## src/rtl/regfile_mp_pkg.sv

```systemverilog
// regfile_mp_pkg -- shared constants and types for the multi-port register file.
//   DEF_*    : default parameter values used by regfile_mp and regfile_mp_if
//   state_t  : clear-sequencer FSM state (CLEAR while zeroing, READY afterwards)
package regfile_mp_pkg;

  localparam int DEF_DATA_W = 64;
  localparam int DEF_ADDR_W = 5;
  localparam int DEF_DEPTH  = 32;
  localparam int DEF_NRD    = 2;
  localparam int DEF_NWR    = 2;

  typedef enum logic {
    CLEAR = 1'b0,
    READY = 1'b1
  } state_t;

endpackage

```

## src/rtl/regfile_mp_if.sv

```systemverilog
// regfile_mp_if -- bundle of the register-file access signals.
//   we, wa, wd  : per-write-port enable, address, data (port k at [k*W +: W])
//   ra, rd      : per-read-port address and combinational read data
//   busy        : clear sequence running; writes ignored and rd forced to 0
//   wr_conflict : registered same-address write collision flag
//   state       : clear-sequencer FSM state, for observation
// Handshake: there is no valid/ready pair. A write is offered by raising we[k]
// for one cycle and is accepted on that rising edge whenever busy is 0; when
// busy is 1 the offer is dropped, not stalled. Reads need no qualifier.
interface regfile_mp_if
  import regfile_mp_pkg::*;
#(
  parameter int DATA_W = DEF_DATA_W,
  parameter int ADDR_W = DEF_ADDR_W,
  parameter int NRD    = DEF_NRD,
  parameter int NWR    = DEF_NWR
);
  logic [NWR-1:0]        we;
  logic [NWR*ADDR_W-1:0] wa;
  logic [NWR*DATA_W-1:0] wd;
  logic [NRD*ADDR_W-1:0] ra;
  logic [NRD*DATA_W-1:0] rd;
  logic                  busy;
  logic                  wr_conflict;
  state_t                state;

  modport master (
    output we, wa, wd, ra,
    input  rd, busy, wr_conflict, state
  );

  modport slave (
    input  we, wa, wd, ra,
    output rd, busy, wr_conflict, state
  );
endinterface

```

## src/rtl/regfile_mp_clrseq.sv

```systemverilog
// regfile_mp_clrseq -- clear sequencer. After reset it walks clr_idx from 0 to
// DEPTH-1, one register per cycle, then parks in READY.
//   clk, rst : clock, synchronous active-high reset (restarts the walk at 0)
//   busy     : registered, high while in CLEAR
//   clr_en   : zero register clr_idx on this edge
//   clr_idx  : register being zeroed
//   state    : FSM state for observation
module regfile_mp_clrseq
  import regfile_mp_pkg::*;
#(
  parameter int DEPTH  = DEF_DEPTH,
  parameter int ADDR_W = DEF_ADDR_W
) (
  input  logic              clk,
  input  logic              rst,
  output logic              busy,
  output logic              clr_en,
  output logic [ADDR_W-1:0] clr_idx,
  output state_t            state
);
  localparam logic [ADDR_W-1:0] LAST_IDX = ADDR_W'(DEPTH - 1);

  logic busy_q;

  always_ff @(posedge clk) begin
    if (rst) begin
      state   <= CLEAR;
      clr_idx <= '0;
      busy_q  <= 1'b1;
    end else begin
      case (state)
        CLEAR: begin
          if (clr_idx == LAST_IDX) begin
            state   <= READY;
            clr_idx <= '0;
            busy_q  <= 1'b0;
          end else begin
            clr_idx <= clr_idx + 1'b1;
          end
        end
        READY: begin
          busy_q <= 1'b0;
        end
        default: begin
          state  <= CLEAR;
          busy_q <= 1'b1;
        end
      endcase
    end
  end

  assign busy   = busy_q;
  assign clr_en = busy_q;

endmodule

```

## src/rtl/regfile_mp.sv

```systemverilog
// regfile_mp -- multi-port register file with post-reset clear sequence.
//   clk : clock
//   rst : synchronous active-high reset; forces busy=1, rd=0, wr_conflict=0
//   bus : regfile_mp_if.slave (we/wa/wd write ports, ra/rd read ports,
//         busy, wr_conflict, state)
// Register 0 reads as 0 and ignores writes; addresses >= DEPTH are ignored on
// write and read as 0. On same-address writes the highest-index port wins.
// Optional feature, macro REGFILE_MP_BYPASS_EN: a read of an address being
// written this cycle returns the winning write data instead of the old value.
module regfile_mp
  import regfile_mp_pkg::*;
#(
  parameter int DATA_W = DEF_DATA_W,
  parameter int ADDR_W = DEF_ADDR_W,
  parameter int DEPTH  = DEF_DEPTH,
  parameter int NRD    = DEF_NRD,
  parameter int NWR    = DEF_NWR
) (
  input logic         clk,
  input logic         rst,
  regfile_mp_if.slave bus
);
  localparam int IDX_W = (DEPTH > 1) ? $clog2(DEPTH) : 1;
  localparam logic [ADDR_W:0] DEPTH_V = (ADDR_W + 1)'(DEPTH);

  logic              seq_busy;
  logic              clr_en;
  logic [ADDR_W-1:0] clr_idx;
  state_t            seq_state;

  regfile_mp_clrseq #(
    .DEPTH  (DEPTH),
    .ADDR_W (ADDR_W)
  ) u_clrseq (
    .clk     (clk),
    .rst     (rst),
    .busy    (seq_busy),
    .clr_en  (clr_en),
    .clr_idx (clr_idx),
    .state   (seq_state)
  );

  logic [DATA_W-1:0] regs [DEPTH];
  logic [ADDR_W-1:0] wa_a [NWR];
  logic [DATA_W-1:0] wd_a [NWR];
  logic [NWR-1:0]    wr_ok;
  logic [ADDR_W-1:0] ra_a [NRD];
  logic [NRD-1:0]    ra_ok;
  logic [DATA_W-1:0] rd_a [NRD];
  logic              busy_o;
  logic              conflict_now;
  logic              conflict_q;

  // Reset must show busy immediately, even while the registered state is READY.
  assign busy_o = rst | seq_busy;

  for (genvar k = 0; k < NWR; k++) begin : g_wr
    assign wa_a[k]  = bus.wa[k*ADDR_W +: ADDR_W];
    assign wd_a[k]  = bus.wd[k*DATA_W +: DATA_W];
    // A write lands only on a nonzero, in-range address.
    assign wr_ok[k] = bus.we[k] && (wa_a[k] != '0) && ({1'b0, wa_a[k]} < DEPTH_V);
  end

  for (genvar i = 0; i < NRD; i++) begin : g_rd
    assign ra_a[i]  = bus.ra[i*ADDR_W +: ADDR_W];
    assign ra_ok[i] = (ra_a[i] != '0) && ({1'b0, ra_a[i]} < DEPTH_V);
    assign bus.rd[i*DATA_W +: DATA_W] = rd_a[i];
  end

  // Ascending port order: the last non-blocking update (highest port) wins.
  always_ff @(posedge clk) begin
    if (clr_en) begin
      regs[clr_idx[IDX_W-1:0]] <= '0;
    end else if (!rst) begin
      for (int k = 0; k < NWR; k++) begin
        if (wr_ok[k]) regs[wa_a[k][IDX_W-1:0]] <= wd_a[k];
      end
    end
  end

  always_comb begin
    conflict_now = 1'b0;
    for (int j = 0; j < NWR; j++) begin
      for (int k = j + 1; k < NWR; k++) begin
        if (wr_ok[j] && wr_ok[k] && (wa_a[j] == wa_a[k])) conflict_now = 1'b1;
      end
    end
  end

  always_ff @(posedge clk) begin
    if (rst) conflict_q <= 1'b0;
    else     conflict_q <= conflict_now & ~busy_o;
  end

  always_comb begin
    for (int i = 0; i < NRD; i++) begin
      rd_a[i] = '0;
      if (!busy_o && ra_ok[i]) begin
        rd_a[i] = regs[ra_a[i][IDX_W-1:0]];
`ifdef REGFILE_MP_BYPASS_EN
        for (int k = 0; k < NWR; k++) begin
          if (wr_ok[k] && (wa_a[k] == ra_a[i])) rd_a[i] = wd_a[k];
        end
`else
`endif
      end
    end
  end

  assign bus.busy        = busy_o;
  assign bus.wr_conflict = conflict_q & ~rst;
  assign bus.state       = seq_state;

endmodule

```

## src/flat_wrapper.sv

```systemverilog
// flat-port wrapper written by rule: the top's interface ports become plain ports
module regfile_mp_flat import regfile_mp_pkg::*;
#(
  parameter int DATA_W = DEF_DATA_W,
  parameter int ADDR_W = DEF_ADDR_W,
  parameter int DEPTH  = DEF_DEPTH,
  parameter int NRD    = DEF_NRD,
  parameter int NWR    = DEF_NWR
)
  (clk, rst, bus_we, bus_wa, bus_wd, bus_ra, bus_rd, bus_busy, bus_wr_conflict, bus_state);
  regfile_mp_if #(.DATA_W(DATA_W), .ADDR_W(ADDR_W), .NRD(NRD), .NWR(NWR)) bus_i ();
  input logic clk;
  input logic rst;
  input wire logic [$bits(bus_i.we)-1:0] bus_we;
  input wire logic [$bits(bus_i.wa)-1:0] bus_wa;
  input wire logic [$bits(bus_i.wd)-1:0] bus_wd;
  input wire logic [$bits(bus_i.ra)-1:0] bus_ra;
  output wire logic [$bits(bus_i.rd)-1:0] bus_rd;
  output wire logic [$bits(bus_i.busy)-1:0] bus_busy;
  output wire logic [$bits(bus_i.wr_conflict)-1:0] bus_wr_conflict;
  output wire logic [$bits(bus_i.state)-1:0] bus_state;
  assign bus_i.we = bus_we;
  assign bus_i.wa = bus_wa;
  assign bus_i.wd = bus_wd;
  assign bus_i.ra = bus_ra;
  assign bus_rd = bus_i.rd;
  assign bus_busy = bus_i.busy;
  assign bus_wr_conflict = bus_i.wr_conflict;
  assign bus_state = bus_i.state;
  regfile_mp #(.DATA_W(DATA_W), .ADDR_W(ADDR_W), .DEPTH(DEPTH), .NRD(NRD), .NWR(NWR)) u_core (.clk(clk), .rst(rst), .bus(bus_i));
endmodule
```

## config.mk

```make
export PLATFORM = asap7
export DESIGN_NAME = regfile_mp_flat
export DESIGN_NICKNAME = d
export VERILOG_FILES = /design/src/rtl/regfile_mp_pkg.sv /design/src/rtl/regfile_mp_if.sv /design/src/rtl/regfile_mp_clrseq.sv /design/src/rtl/regfile_mp.sv /design/src/flat_wrapper.sv
export SDC_FILE = /design/constraint.sdc
export NUM_CORES = 2
export LEC_CHECK = 0
export BUFFER_PORTS_ARGS = -buffer_cell BUFx2_ASAP7_75t_R
export CAP_MARGIN = 20
export CORE_UTILIZATION = 61
export CORNER = WC
export DETAILED_ROUTE_END_ITERATION = 16
export MAX_ROUTING_LAYER = M5
export PLACE_DENSITY = 0.8
export SLEW_MARGIN = 30
export SYNTH_ARGS = -nofsm -noshare
export SYNTH_HDL_FRONTEND = slang
export SYNTH_SLANG_ARGS = --single-unit
export TNS_END_PERCENT = 30
```

## constraint.sdc

```tcl
# times in ps, capacitances in fF
create_clock -name clk -period 935 [get_ports clk]
set_clock_uncertainty 15 [all_clocks]
set_input_delay 187 -clock clk [delete_from_list [all_inputs] [get_ports clk]]
set_output_delay 187 -clock clk [all_outputs]
set_load 2 [all_outputs]
```

* Word level (Yosys, flattened, before mapping) *
Memory sizes are Yosys's and may differ from the RTL's.
Index checks and enable logic that the tools add are counted.
Widths: inputs -> output; s select.

storage, ports and cells
  register bits after elaboration = 8
  bits in writable memories = 2048
  bits of input ports = 152
  output and inout bits = 131
  logic and storage cells = 48
  memories kept = 1

cells by class
  add/subtract/negate cells = 1
  equal/unequal tests = 3
  multiplexer cells = 21
  bitwise logic cells = 6
  reduce and logical (&&, ||, !) cells = 12

memory list
  memory       depth  bits a word  rd ports  clocked after Yosys merged registers in  wr ports  line              RTL
  u_core.regs  32     64           2         0                                        2         regfile_mp.sv:43  logic [DATA_W-1:0] regs [DEPTH];

operators by type and width
  operator             number
  $mux 64              3
  $reduce_or 64->1     1
  $reduce_bool 5->1    4
  $mux 1               15
  $mux 5               2
  $logic_and 1x1->1    6
  $add 5x1->5 const B  1
  $eq 5x5->1           1
  $eq 5x5->1 const B   1
  $not 1->1            3
  $and 1x1->1          2
  $ne 2x2->1 const B   1
  $pmux 1 s2           1
  $logic_not 1->1      1
  $or 1x1->1           1

* Depth between registers and ports, before layout *
  depth after elaboration = 8
  gate-level depth with buffers = 11
  mapped depth without buffers = 7

* Modules after synthesis *
A second synthesis with hierarchy kept.

unflattened totals
  cell total of the unflattened synthesis = 19870
  area total of the unflattened synthesis = 2166.107 um^2

modules (own cells, without submodules)
  module             times used  cells each  area each (um^2)  sequential area each (um^2)
  regfile_mp         1           19832       2161.354          597.488
  regfile_mp_clrseq  1           38          4.753             2.041

* Worst setup path after synthesis *
No wires, ideal clock.

  path type = input to output
  start = in bus_ra[5]
  end = out bus_rd[126]
  arrival = 639.8 ps
  setup slack = 93.2 ps
  stages = 11
  path buffers = 6
  cell sequence = BUFx2 -> BUFx2 -> BUFx3 -> BUFx2 -> BUFx2 -> NAND2x1 -> OA211x2 -> OR3x1 -> AO21x1 -> AO32x1 -> BUFx2

between the ends
  cells in the longest elaborated chain, start to end = 3
  elaborated cells on any way between the ends = 4

ends and longest elaborated chain
  item                                                                   line                RTL
  from (decl)                                                            flat_wrapper.sv:17  input wire logic [$bits(bus_i.ra)-1:0] bus_ra;
  parallel branches: the longest is 2 deep, another holds $mem_v2 32x64  n/a
  $mux 64 (*)                                                            regfile_mp.sv:98    if (!busy_o && ra_ok[i]) begin
  to (decl)                                                              flat_wrapper.sv:18  output wire logic [$bits(bus_i.rd)-1:0] bus_rd;

Mark *: on every way between the ends.

* Final worst setup path *
  start = in bus_ra[0]
  end = out bus_rd[37]

Same word-level chain as after synthesis.

==> results.rst <==
.. list-table::
   :header-rows: 1

   * - Metric
     - Value
   * - Portion of the post-synthesis area used by sequential elements
     - 0.273
   * - Overflow left after global routing
     - 0
   * - Tightest Hold Check Type
     - in -> reg
   * - Placed Instances
     - 19800
   * - Result of the run
     - finished, violations left
   * - Cts repair resizes
     - 0
   * - Clock buffers created by TritonCTS
     - 124
   * - Clock tree from TritonCTS
     - built
   * - Final Wtd Congestion
     - 0.773
   * - Pin count of the biggest net entering global routing
     - 78
   * - Post-route cell area
     - 2240 sq um
   * - Slew at the pin with the worst max-slew slack
     - 286 ps
   * - Crit-path max FO
     - 55
   * - Slew Limit Headroom
     - 0.106
   * - Violations in the final reports
     - negative setup slack
   * - Hold buffer count at cts
     - 0
   * - Routed via count divided by cell count
     - 10.1
   * - Final-stage net count
     - 19500
   * - Area post-placement
     - 2140 sq um
   * - Total routing resource utilization after global routing
     - 0.318
   * - Startpoint Class
     - input pin
   * - First-pass GRT wire length
     - 112 mm
   * - IR drop worst, VDD
     - 0.00218 V
   * - Min Tclk post-route
     - 943 ps
   * - Final hold violations
     - 0
   * - Required time of the worst setup path
     - 733 ps
   * - H-tree levels
     - 3
   * - Post-detailed-routing wire length
     - 82.8 mm
   * - DRC errors left
     - 0
   * - Critical path class
     - in -> out
   * - Area enclosed by the die boundary
     - 3840 sq um
   * - Clock Sink Count
     - 2056
   * - Clock root cell
     - BUFx16f_ASAP7_75t_R
   * - Max Clock Freq
     - 1060 MHz
   * - Share of post-route cells with drive strength above 1
     - 0.343
   * - Cells after synthesis
     - 20400
   * - Setup Fix Bufs, Post-CTS
     - 0
   * - HPWL reported at the end of detailed placement
     - 53.2 mm
   * - Syn Area/Cell
     - 0.108 sq um
   * - Worst-skew pair later-pin latency
     - 179 ps
   * - Final standard cell count with taps included and fillers excluded
     - 20100
   * - Number of flip-flops and latches in the synthesized netlist
     - 2056
   * - Standby leakage power
     - 33300 nW
   * - Power per unit of standard cell area
     - 2510 nW/um^2
   * - Detailed Route Iter0 Violations
     - 7013
   * - Row count
     - 221
   * - Summed instance area of the synthesized netlist
     - 2190 sq um
   * - Worst Setup End Kind
     - output pin
   * - Number of synthesis warnings
     - 1
   * - P&R area growth vs syn
     - 1.91%
   * - Diode count
     - 0
   * - Post-synthesis cell type count
     - 37
   * - Drt wl/cell
     - 4.12 um
   * - Final clock period utilization by the worst path
     - 1.01
   * - Count of port buffers added during placement
     - 282
   * - Overall power consumption
     - 5.61 mW
   * - Number of placed I/O pins
     - 283
   * - Endpoint arrival time on the critical path
     - 741 ps
   * - Die Height
     - 62.0 um
   * - Starting density of the core
     - 0.613
   * - Total setup violations reported at the end of the flow
     - 8
   * - Antenna-violating nets left
     - 0
   * - Die X
     - 62.0 um
   * - Slack of the critical path
     - -7.78 ps
   * - Max cap viols
     - 0
   * - Vias in the first global route
     - 163000
   * - Max Buffers Root-to-Sink
     - 4
   * - Syn_nets
     - 20500
   * - Number of detailed-route iterations in the first pass
     - 8
   * - Number of max-slew violations in the final report
     - 0
   * - Total vias in the final route
     - 203000
   * - Clock transition at the registers of the reported paths
     - 22 ps
   * - Placeable Area
     - 3580 sq um
## registers in the layout, indices dropped and copies added (netlist names)
name,count
u_core.regs,2048
u_core.conflict_q,1
u_core.u_clrseq.busy,1
u_core.u_clrseq.state,1
u_core.u_clrseq.clr_idx,5
## cell usage after synthesis, drive strengths merged
| cell type | number | share of area |
|---|---|---|
| NOR2 | 331 | 0.013 |
| OR3 | 570 | 0.023 |
| OAI21 | 5 | 0.00027 |
| OA211 | 1406 | 0.075 |
| AND3 | 1741 | 0.069 |
| AO33 | 50 | 0.0033 |
| AOI21 | 36 | 0.0019 |
| OA22 | 66 | 0.0044 |
| DFFHQN | 2056 | 0.27 |
| OR5 | 6 | 0.00032 |
| AND2 | 2123 | 0.085 |
| OAI22 | 107 | 0.0071 |
| NOR3 | 2 | 0.00015 |
| AO21 | 4608 | 0.19 |
| BUF | 2476 | 0.088 |
| OA31 | 7 | 0.00070 |
| INV | 1606 | 0.032 |
| OR4 | 35 | 0.0017 |
| OA33 | 2 | 0.00013 |
| OR2 | 212 | 0.0085 |
| AND4 | 16 | 0.00075 |
| XOR2 | 1 | 0.000073 |
| OA21 | 766 | 0.036 |
| AND5 | 3 | 0.00016 |
| XNOR2 | 6 | 0.00044 |
| NAND2 | 1956 | 0.078 |
| AO31 | 1 | 0.00011 |
| AO221 | 80 | 0.0053 |
| AO32 | 108 | 0.0057 |
## stage by stage
stage          setup WS, ps  TNS [ps]  utilization  hold WS (ps)
2_1_floorplan          93.2         0            -          69.1
3_3_place_gp           16.5         0        0.595          71.5
3_5_place_dp           18.4         0        0.598          71.7
4_1_cts                16.6         0        0.618          43.2
5_1_grt              -0.130    -0.130        0.625          60.0
6_report              -7.78     -32.9        0.625          71.4
## final cells by class
type / instances / area, sq um
clock buffers: 196 / 67.7
clock inverters: 28 / 3.28
fillers: 18900 / 1340
inverters: 1606 / 70.6
multi-input cells: 14200 / 1330
flip-flops and latches: 2056 / 600
well taps: 665 / 19.4
repair buffers: 1300 / 145
## placed cells by master (no fill, tap or decap), types with 9 or more instances in the layout
master                count
AOI21x1_ASAP7_75t_R      36
OA22x2_ASAP7_75t_R       66
OR2x2_ASAP7_75t_R       212
OR3x1_ASAP7_75t_R       570
AO33x2_ASAP7_75t_R       50
OA21x2_ASAP7_75t_R      766
BUFx12f_ASAP7_75t_R      26
BUFx3_ASAP7_75t_R       174
AO21x2_ASAP7_75t_R      480
OR4x1_ASAP7_75t_R        27
BUFx2_ASAP7_75t_R       600
NOR2x1_ASAP7_75t_R      331
AO221x1_ASAP7_75t_R      80
INVx1_ASAP7_75t_R      1598
BUFx24_ASAP7_75t_R      130
NAND2x1_ASAP7_75t_R    1947
OAI22x1_ASAP7_75t_R     107
BUFx10_ASAP7_75t_R       53
BUFx5_ASAP7_75t_R       126
NAND2x2_ASAP7_75t_R       9
DFFHQNx1_ASAP7_75t_R   2056
AND2x2_ASAP7_75t_R     2123
AND3x1_ASAP7_75t_R     1741
AO32x1_ASAP7_75t_R      104
INVx3_ASAP7_75t_R        13
OA211x2_ASAP7_75t_R    1406
BUFx16f_ASAP7_75t_R      44
BUFx6f_ASAP7_75t_R      309
AO21x1_ASAP7_75t_R     4128
BUFx4f_ASAP7_75t_R       21
AND4x1_ASAP7_75t_R       15
## final timing paths
kind	cells past startpoint	slack [ps]	start	to
worst min-delay path	3	71	bus_we[1]	u_core.conflict_q
worst max-delay path	10	-8	bus_ra[0]	bus_rd[37]
worst max register to register	9	165	u_core.u_clrseq.busy	u_core.regs[20][47]
worst min register to register	1	73	u_core.regs[0][32]	u_core.regs[0][32]
## power by group
group | internal (mW) | switching (mW)
registers | 2.30 | 0.143
logic | 0.559 | 0.478
clock network | 1.28 | 0.816
## cells by family after synthesis
logic type,synth area share
xor+xnor,0.000512
flops,0.273
simple gates,0.280
buf+inv,0.120
compound gates,0.326
## per-layer routing
layer,up-vias,part of all wire,GRT usage,routed length [um]
M1,66900,-,-,-
M2,106000,0.25,0.534,20800
M3,27100,0.46,0.490,37700
M4,3554,0.24,0.106,19800
M5,0,0.054,0.0674,4450
M6,0,0,-,0
M7,-,0,-,0
## worst max-delay path: stages
cell and delay, ps:
BUFx8_ASAP7_75t_R 45, BUFx6f_ASAP7_75t_R 56, BUFx6f_ASAP7_75t_R 58, NAND2x1_ASAP7_75t_R 26, OA211x2_ASAP7_75t_R 63, OR3x1_ASAP7_75t_R 49
AO21x1_ASAP7_75t_R 34, OA21x2_ASAP7_75t_R 26, AO32x1_ASAP7_75t_R 67, BUFx2_ASAP7_75t_R 53
Note: power is estimated with default switching activity, not from simulation.
